### config.mk
export PLATFORM = asap7
export DESIGN_NAME = tnn_neuron_sequencer_flat
export DESIGN_NICKNAME = d
export VERILOG_FILES = /design/src/rtl/tnn_neuron_sequencer_if.sv /design/src/rtl/tnn_neuron_sequencer.sv /design/src/flat_wrapper.sv
export SDC_FILE = /design/constraint.sdc
export NUM_CORES = 1
export LEC_CHECK = 0
export BUFFER_PORTS_ARGS = -buffer_cell BUFx4_ASAP7_75t_R
export CAP_MARGIN = 5
export CORE_MARGIN = 1
export CORE_UTILIZATION = 50
export CORNER = BC
export CTS_BUF_LIST = BUFx16f_ASAP7_75t_R
export CTS_CLUSTER_DIAMETER = 20
export DETAILED_ROUTE_END_ITERATION = 8
export PLACE_DENSITY = 0.81
export SLEW_MARGIN = 20
export SYNTH_ARGS = -nofsm -noshare
export SYNTH_HDL_FRONTEND = slang
export SYNTH_SLANG_ARGS = --single-unit
### constraint.sdc
# times in ps, capacitances in fF
create_clock -name clk -period 160 [get_ports clk]
set_input_delay 32 -clock clk [delete_from_list [all_inputs] [get_ports clk]]
set_output_delay 32 -clock clk [all_outputs]
set_load 0.5 [all_outputs]
### src/rtl/tnn_neuron_sequencer_if.sv
// Handshake and neuron-operand bundle between the sequencer, its sample
// producer, the shared combinational neuron and the result consumer.
interface tnn_neuron_sequencer_if #(
  parameter int N_NEURON = 4,
  parameter int CW       = $clog2(N_NEURON + 1)
);
  logic                    in_valid;
  logic                    in_ready;
  logic [9*N_NEURON-1:0]   in_feat;
  logic [2:0]              neu_a;
  logic [2:0]              neu_b;
  logic [2:0]              neu_c;
  logic                    neu_out;
  logic                    out_valid;
  logic                    out_ready;
  logic [CW-1:0]           out_count;
  logic                    out_class;
  logic                    busy;

  modport master (
    output in_valid, in_feat, neu_out, out_ready,
    input  in_ready, neu_a, neu_b, neu_c, out_valid, out_count, out_class, busy
  );

  modport slave (
    input  in_valid, in_feat, neu_out, out_ready,
    output in_ready, neu_a, neu_b, neu_c, out_valid, out_count, out_class, busy
  );
endinterface

### src/rtl/tnn_neuron_sequencer.sv
// Time-multiplexes one combinational 3-bit TNN neuron over N_NEURON operand
// triples of a captured sample and reports the fire count plus a class bit.
//
// state | meaning
// IDLE  | ready for a sample; neuron operands forced to 0
// RUN   | feeding triple idx to the neuron, accumulating fire bits
// DONE  | result valid, held until the consumer accepts it
module tnn_neuron_sequencer #(
  parameter int N_NEURON = 4,
  parameter int THRESH   = 2,
  parameter int CW       = $clog2(N_NEURON + 1)
) (
  input logic                 clk,
  input logic                 rst,
  tnn_neuron_sequencer_if.slave bus
);
  localparam int IW = (N_NEURON > 1) ? $clog2(N_NEURON) : 1;
  localparam logic [IW-1:0] LAST = IW'(N_NEURON - 1);

  typedef enum logic [1:0] {IDLE, RUN, DONE} state_t;

  state_t                state;
  logic [IW-1:0]         idx;
  logic [CW-1:0]         acc;
  logic [CW-1:0]         sum;
  logic [9*N_NEURON-1:0] feat;
  logic [8:0]            triple;
  logic [CW-1:0]         count_q;
  logic                  class_q;

  always_comb begin
    triple = '0;
    for (int k = 0; k < N_NEURON; k++) begin
      if (idx == IW'(k)) triple = feat[9*k +: 9];
    end
  end

  assign sum = acc + CW'(bus.neu_out);

  always_ff @(posedge clk) begin
    if (rst) begin
      state   <= IDLE;
      idx     <= '0;
      acc     <= '0;
      feat    <= '0;
      count_q <= '0;
      class_q <= 1'b0;
    end else begin
      case (state)
        IDLE: begin
          if (bus.in_valid) begin
            feat  <= bus.in_feat;
            idx   <= '0;
            acc   <= '0;
            state <= RUN;
          end
        end
        RUN: begin
          acc <= sum;
          if (idx == LAST) begin
            count_q <= sum;
            class_q <= (32'(sum) >= THRESH);
            state   <= DONE;
          end else begin
            idx <= idx + 1'b1;
          end
        end
        DONE: begin
          if (bus.out_ready) state <= IDLE;
        end
        default: state <= IDLE;
      endcase
    end
  end

  // Operands only leave the block while the neuron is actually being used.
  assign bus.neu_a     = (state == RUN) ? triple[2:0] : 3'd0;
  assign bus.neu_b     = (state == RUN) ? triple[5:3] : 3'd0;
  assign bus.neu_c     = (state == RUN) ? triple[8:6] : 3'd0;
  assign bus.in_ready  = (state == IDLE);
  assign bus.out_valid = (state == DONE);
  assign bus.busy      = (state != IDLE);
  assign bus.out_count = count_q;
  assign bus.out_class = class_q;
endmodule

### src/flat_wrapper.sv
// flat-port wrapper written by rule: the top's interface ports become plain ports
module tnn_neuron_sequencer_flat 
#(
  parameter int N_NEURON = 4,
  parameter int THRESH   = 2,
  parameter int CW       = $clog2(N_NEURON + 1)
)
  (clk, rst, bus_in_valid, bus_in_feat, bus_neu_out, bus_out_ready, bus_in_ready, bus_neu_a, bus_neu_b, bus_neu_c, bus_out_valid, bus_out_count, bus_out_class, bus_busy);
  tnn_neuron_sequencer_if #(.N_NEURON(N_NEURON), .CW(CW)) bus_i ();
  input logic clk;
  input logic rst;
  input wire logic [$bits(bus_i.in_valid)-1:0] bus_in_valid;
  input wire logic [$bits(bus_i.in_feat)-1:0] bus_in_feat;
  input wire logic [$bits(bus_i.neu_out)-1:0] bus_neu_out;
  input wire logic [$bits(bus_i.out_ready)-1:0] bus_out_ready;
  output wire logic [$bits(bus_i.in_ready)-1:0] bus_in_ready;
  output wire logic [$bits(bus_i.neu_a)-1:0] bus_neu_a;
  output wire logic [$bits(bus_i.neu_b)-1:0] bus_neu_b;
  output wire logic [$bits(bus_i.neu_c)-1:0] bus_neu_c;
  output wire logic [$bits(bus_i.out_valid)-1:0] bus_out_valid;
  output wire logic [$bits(bus_i.out_count)-1:0] bus_out_count;
  output wire logic [$bits(bus_i.out_class)-1:0] bus_out_class;
  output wire logic [$bits(bus_i.busy)-1:0] bus_busy;
  assign bus_i.in_valid = bus_in_valid;
  assign bus_i.in_feat = bus_in_feat;
  assign bus_i.neu_out = bus_neu_out;
  assign bus_i.out_ready = bus_out_ready;
  assign bus_in_ready = bus_i.in_ready;
  assign bus_neu_a = bus_i.neu_a;
  assign bus_neu_b = bus_i.neu_b;
  assign bus_neu_c = bus_i.neu_c;
  assign bus_out_valid = bus_i.out_valid;
  assign bus_out_count = bus_i.out_count;
  assign bus_out_class = bus_i.out_class;
  assign bus_busy = bus_i.busy;
  tnn_neuron_sequencer #(.N_NEURON(N_NEURON), .THRESH(THRESH), .CW(CW)) u_core (.clk(clk), .rst(rst), .bus(bus_i));
endmodule
==> flow_summary.yaml, run 1 <==
critical_path:
  arrival_ps: 170
  start_kind: "flip-flop"
  end_kind: "output port"
  cp_cell_sequence: "BUFx6f -> NAND2x2 -> OA211x2 -> OA21x2 -> BUFx6f"
  cp_num_buf_inv: 2
  r2r_slack_ps: -15
  critPathMaxFanout: 7
  critPathTopFamily: "flip-flops"
  worstPathRequired_ps: 128
  worstSetupStartpoint: "u_core.idx[1]"
  critical_path_class: "flip-flop to output port"
  r2r_cells: 8
  crit_path_frequent_cell: "BUFx6f"
  critPathSlowestCell: "DFFHQNx2"
  r2r-end: "u_core.feat[4]"
  worstReg2RegStart: "u_core.state[1]"
  cpPeakStageDelay_ps: 51
place:
  place_area_sq_um: 40.8
  dpl.hpwl_microns: 485
  dp_cells: 368
  routabilityCongestion: 0.534
  portBuffers: 56
  dp_slack_ps: -9.41
floorplanning:
  dieWidth_microns: 10.2
  io_pins: 57
  start_util_pct: 51.0
  die_h_microns: 10.2
  fp-row-count: 30
  die_area_sq_um: 104
  core_sq_um: 66.0
power_and_ir_drop:
  p_sw_uw: 311
  peakVddDrop_uv: 9210
  pwr-share-seq_pct: 40.5
  total_power_mw: 1.26
  clkPwrFrac_pct: 37.4
  intPower_uw: 950
  comb_power_share_pct: 22.2
  powerDensity_nw_per_um2: 27100
  p_sw_share_pct: 24.6
  total_leakage_power_nw: 33.3
sta:
  drv_slew: 0
  worstMarginPinSlew_ps: 52.0
  fin_crit_ps: 202
  hold_viol: 0
  worst_hold_slack_ps: 18.0
  min_period_over_period_pct: 126
  fin_tns_setup_ps: -770
  setup_ws_ps: -42.0
  setup_viol: 51
  clock_skew_ps: 2.49
  slew_headroom_pct: 83.7
  fmax_ghz: 4.95
  grt_setup_unrepaired: "true"
global_routing:
  grt.total_usage_pct: 8.61
  grt_pass1_vias: 2437
  gr-total-overflow: 0
  grt_max_degree: 31
  grt_pass1_wl_mm: 1.10
hold_path:
  hold_end: "u_core.bus.out_count[2]"
  hp-class: "primary input to flip-flop"
  holdPathStages: 2
  min_from: "rst"
final_layout:
  drive_gt1_share_pct: 55.5
  post-route-util_pct: 70.4
  finish.instance_area_sq_um: 46.5
  diodes: 0
  layout.nets: 379
  layout.cells.non_filler: 399
  synthToLayoutAreaGrowth_pct: 38.2
flow_run:
  drv_cap: 0
detailed_routing:
  drtIter0Drc: 70
  viasPerCell: 6.89
  drcViolationCount: 0
  wl_per_cell_microns: 1.96
  drt_wl_total_microns: 781
  ant_nets: 0
  first_pass_iters: 4
  num_vias: 2751
synth:
  synth-simple-area-share_pct: 16.1
  synth_comb_area_leader: "compound AO/OA/AOI/OAI gates"
  synth_compound_gate_area_share_pct: 33.1
  yosysTopAreaCell: "DFFHQNx1"
  synth_most_common_cell: "OA211x2"
  synth-adder-area-share_pct: 0
  yosysWarningCount: 1
  yosysSeqAreaShare_pct: 40.7
  synthesis.area_sq_um: 33.7
  ys_seq_elements: 47
  synth_top_cell_area_share_pct: 40.7
  syn_avg_cell_area_sq_um: 0.129
  synth_cells: 261
  async_flop_share_pct: 0
  syn-num-nets: 302
  synth-main-ff-cell: "DFFHQNx1"
  synthXorXnorAreaFrac_pct: 0.477
  synth_top_cells_by_count: "OA211x2 (54), DFFHQNx1 (47), NAND2x1 (37), INVx1 (31)"
  synth_cell_types: 27
  yosys-top-cells-area: "DFFHQNx1 (41%), OA211x2 (19%), NAND2x1 (9.6%), AO21x1 (4.7%), OA21x2 (4.2%)"
clocking:
  clock_sinks: 47
  root_buffer: "BUFx16f"
  cts_buffers: 5
  cts_max_level: 2
  cts.path.max_buffers: 2
  clk_pin_slew_ps: 9
  cts_hold_buf: 0
  insertion_delay_ps: 32
  cts_tree: "built"
outcome:
  status: "complete, but fails checks"
  violations: "negative setup slack"
-- logic make-up (layout without fill, tap and decap cells) --
kind of cell / Yosys count / count (layout)
AOI/OAI and AO/OA: 99 / 99
xor gates and xnor gates: 1 / 1
buffers and inverters: 54 / 132
DFF: 47 / 47
and+or+nand+nor: 60 / 60
-- power by group through the flow --
stage | logic [mW] | registers [mW] | clock network (mW)
after detailed placement | 0.229 | 0.519 | 0
after global placement | 0.227 | 0.518 | 0
final | 0.279 | 0.510 | 0.471
after global routing | 0.288 | 0.511 | 0.486
after CTS | 0.247 | 0.510 | 0.472
after floorplan | 0.169 | 0.516 | 0
-- repair_timing --
action / CTS / global route
endpoints found under the setup margin: 12 / 51
gates resized for setup: 36 / 27
gates cloned: 4 / 6
setup buffers: 8 / 6
pin swaps: 28 / 23
-- cell usage in the layout, fill, tap and decap left out, drive strengths merged --
cell type	count
OR3	6
OA211	54
AOI211	1
OR2	2
AND2	6
AO21	18
OAI22	1
BUF	98
AND4	1
DFFHQN	47
AO221	1
OR4	2
NOR2	1
AOI221	1
XNOR2	1
OA31	1
OAI21	1
OA21	14
NAND2	38
AND3	4
AOI21	7
INV	34
-- metal layers --
metal / track usage (%) / up-vias / routed length (microns) / share of wire (%)
M1: - / 1058 / - / -
M2: 19.2 / 1474 / 283 / 36
M3: 16.8 / 186 / 381 / 49
M4: 3.37 / 33 / 89 / 11
M5: 2.71 / 0 / 27 / 3.5
M6: 0 / 0 / 0 / 0
M7: 0 / - / 0 / 0
-- flip-flops by register name, indices dropped and copies added (netlist names) --
name,cells
u_core.feat,36
u_core.acc,3
u_core.bus.out_count,3
u_core.idx,2
u_core.state,2
u_core.bus.out_class,1
-- worst max path at each step --
stage	slack, ps	to	cells past startpoint
2_1_floorplan	2	bus_neu_a[0]	5
3_3_place_gp	-7	bus_neu_c[2]	5
3_5_place_dp	-9	bus_neu_a[0]	5
4_1_cts	-42	bus_neu_a[0]	5
5_1_grt	-46	bus_neu_a[1]	5
6_report	-42	bus_neu_a[1]	5
-- worst reg2reg max path, stage by stage (launching register included) --
cell	delay [ps]
DFFHQNx2	44
BUFx3	17
AND2x4	17
BUFx6f	14
NAND2x2	13
BUFx3	18
BUFx12f	14
NAND2x1	8
OA211x2	25
-- cell type report --
cell class,instances,area (sq um)
clock buffers,5,1.60
clock inverters,3,0.190
fillers,312,19.5
inverters,31,1.40
multi-input cells,160,17.0
flip-flops and latches,47,13.7
well taps,60,1.75
repair buffers,93,10.8
Power figures use the tool's default switching activity.
==> inputs of run 2 (changes only) <==
ABC_AREA = 1   (was not set)
==> flow_summary.yaml, run 2 <==
outcome:
  status: "complete, but fails checks"
  violations: "negative setup slack"
critical_path:
  endpoint: "bus_neu_c[1]"
  r2r-end: "u_core.bus.out_class"
  worstReg2RegStart: "u_core.state[0]"
  critPathMaxFanout: 6
  start_kind: "flip-flop"
  cpPeakStageDelay_ps: 48
  cp_cell_sequence: "BUFx3 -> NOR2x2 -> INVx4 -> OAI22x1 -> OA21x2 -> BUFx6f"
  r2r_slack_ps: 7
  critical_path_class: "flip-flop to output port"
  worstPathRequired_ps: 128
  worstSetupStartpoint: "u_core.idx[0]"
  end_kind: "output port"
  critPathSlowestCell: "DFFHQNx1"
  arrival_ps: 170
  r2r_cells: 5
clocking:
  clock_sinks: 47
  cts_hold_buf: 0
  cts_buffers: 5
  clk_pin_slew_ps: 13
  cts.path.max_buffers: 2
  insertion_delay_ps: 32
  root_buffer: "BUFx16f"
  cts_tree: "built"
  cts_max_level: 2
global_routing:
  use_m4_pct: 3.21
  m3_usage_pct: 15.3
  grt_pass1_wl_mm: 1.05
  grt_max_degree: 18
  grt_pass1_vias: 2179
  gr-total-overflow: 0
  grt.total_usage_pct: 8.18
  grt.busiest_layer: "M2"
  grt_use_m2_pct: 19.0
synth:
  synth_most_common_cell: "OA21x2"
  ys_seq_elements: 47
  synth_cell_types: 27
  async_flop_share_pct: 0
  synth_cells: 227
  synthesis.area_sq_um: 34.0
  yosysSeqAreaShare_pct: 40.3
  synth_top_cells_by_count: "OA21x2 (50), DFFHQNx1 (47), AOI21x1 (45), OAI22x1 (18), INVx1 (15)"
  synth-main-ff-cell: "DFFHQNx1"
  yosysWarningCount: 1
  syn_avg_cell_area_sq_um: 0.150
  syn-num-nets: 268
  synth_top_cell_area_share_pct: 40.3
  yosys-top-cells-area: "DFFHQNx1 (40%), AOI21x1 (15%), OA21x2 (15%), OAI22x1 (7.7%), BUFx12f (3.9%)"
  yosysTopAreaCell: "DFFHQNx1"
sta:
  setup_ws_ps: -41.6
  setup_viol: 10
  grt_setup_unrepaired: "true"
  hold_viol: 0
  slew_headroom_pct: 85.7
  worst_hold_slack_ps: 17.9
  drv_slew: 0
  clock_skew_ps: 1.42
  worstMarginPinSlew_ps: 45.6
  fmax_ghz: 4.96
  fin_crit_ps: 202
  min_period_over_period_pct: 126
power_and_ir_drop:
  pwr-share-seq_pct: 40.2
  powerDensity_nw_per_um2: 29200
  p_sw_uw: 337
  comb_power_share_pct: 17.9
  total_power_mw: 1.30
  intPower_uw: 963
  peakVddDrop_uv: 9840
  total_leakage_power_nw: 28.6
  p_sw_share_pct: 25.9
  clkPwrFrac_pct: 41.9
detailed_routing:
  ant_nets: 0
  drcViolationCount: 0
  drtIter0Drc: 52
  wl_per_cell_microns: 1.87
  first_pass_iters: 2
  drt_wl_total_microns: 669
  viasPerCell: 6.58
  num_vias: 2357
final_layout:
  drive_gt1_share_pct: 51.0
  synthToLayoutAreaGrowth_pct: 30.9
  layout.nets: 338
  diodes: 0
  mostFrequentLayoutCells: "OA21x2 (50), DFFHQNx1 (47), AOI21x1 (45), BUFx4 (44), BUFx6f (20)"
  largest_reg_flops: 36
  layout.cells.non_filler: 358
  finish.instance_area_sq_um: 44.5
  regMostFlops: "u_core.feat"
  fillCellCount: 321
  final_common_cell: "OA21x2"
flow_run:
  drv_cap: 0
floorplanning:
  core_sq_um: 66.5
  die_area_sq_um: 105
  dieWidth_microns: 10.2
  fp-row-count: 30
  start_util_pct: 51.1
  io_pins: 57
  die_h_microns: 10.2
place:
  portBuffers: 56
  routabilityCongestion: 0.536
  dp_cells: 344
  dpl.hpwl_microns: 492
  place_area_sq_um: 40.8
hold_path:
  hp-class: "primary input to flip-flop"
-- run 2: cell types whose count changed in the layout (fill, tap and decap cells not counted), moves of 6 or more --
cell,before,now
BUFx6f,26,20
OR3x1,6,0
OA21x2,14,50
NAND2x1,33,5
BUFx3,18,9
NOR2x1,1,7
INVx1,30,13
OAI22x1,1,18
AOI21x1,7,45
OA211x2,54,0
AO21x1,18,2
-- run 2: kinds of logic (layout without fill, tap and decap cells) --
| kind of cell | count (synthesis) | in the layout | share of synthesized area, % |
|---|---|---|---|
| simple gates | 25 | 28 | 8.23 |
| xor+xnor | 1 | 1 | 0.472 |
| flops | 47 | 47 | 40.3 |
| buf+inv | 34 | 102 | 10.3 |
| compound gates | 120 | 120 | 40.7 |
-- run 2: worst min-delay path by stage --
| stage | end | from | cells past startpoint | slack, ps |
|---|---|---|---|---|
| after floorplan | u_core.state[0] | bus_in_valid | 2 | 36 |
| after global placement | u_core.bus.out_count[1] | u_core.bus.out_count[1] | 2 | 46 |
| after detailed placement | u_core.bus.out_count[2] | u_core.bus.out_count[2] | 2 | 46 |
| after CTS | u_core.feat[4] | bus_in_feat[4] | 2 | 19 |
| after global routing | u_core.feat[7] | bus_in_feat[7] | 2 | 17 |
| final | u_core.feat[7] | bus_in_feat[7] | 2 | 18 |
-- run 2: layout make-up --
type / count / area, sq um / share of cell area (%)
Sequential cell: 47 / 13.7 / 30.8
Clock inverter: 2 / 0.394 / 0.885
Timing Repair inverter: 1 / 0.0729 / 0.164
Tap cell: 60 / 1.75 / 3.93
Multi-Input combinational cell: 149 / 17.3 / 38.8
Timing Repair Buffer: 75 / 8.43 / 18.9
Inverter: 18 / 0.948 / 2.13
Clock buffer: 6 / 1.92 / 4.33
-- run 2: power by group through the flow --
stage          Sequential [mW]  Clock [mW]  Combinational, mW
3_3_place_gp             0.533           0              0.216
6_report                 0.522       0.545              0.232
4_1_cts                  0.523       0.548              0.230
2_1_floorplan            0.527           0              0.171
3_5_place_dp             0.533           0              0.218
5_1_grt                  0.523       0.559              0.240
-- run 2: repair_timing --
| action | 4_1_cts | 5_1_grt |
|---|---|---|
| endpoints found under the setup margin | 12 | 13 |
| resized for setup | 25 | 7 |
| pin swaps | 22 | 11 |
| setup buffers | 3 | 0 |
| hold endpoints to repair | 0 | 0 |
| gates cloned | 4 | 0 |
-- run 2: through the flow --
stage	setup slack, ps	utilization, %	TNS (ps)
finish	-41.6	66.9	-363
global route	-47.0	66.9	-412
CTS	-42.0	66.7	-364
detailed placement	-10.1	61.3	-87.2
global placement	-8.33	61.3	-70.9
floorplan	7.26	-	0
-- run 2: worst max-delay path, delay by kind of cell, from the launching register on --
kind            cells  cell delay, ps
compound gates      2              31
buf+inv             3              44
flops               1              48
simple gates        1              12
-- run 2: per-layer routing --
metal / up-vias / wire length, microns / share of wire [%]
M1: 934 / - / -
M2: 1276 / 281 / 42
M3: 113 / 314 / 47
M4: 34 / 53 / 7.9
M5: 0 / 19 / 2.8
M6: 0 / 0 / 0
M7: - / 0 / 0
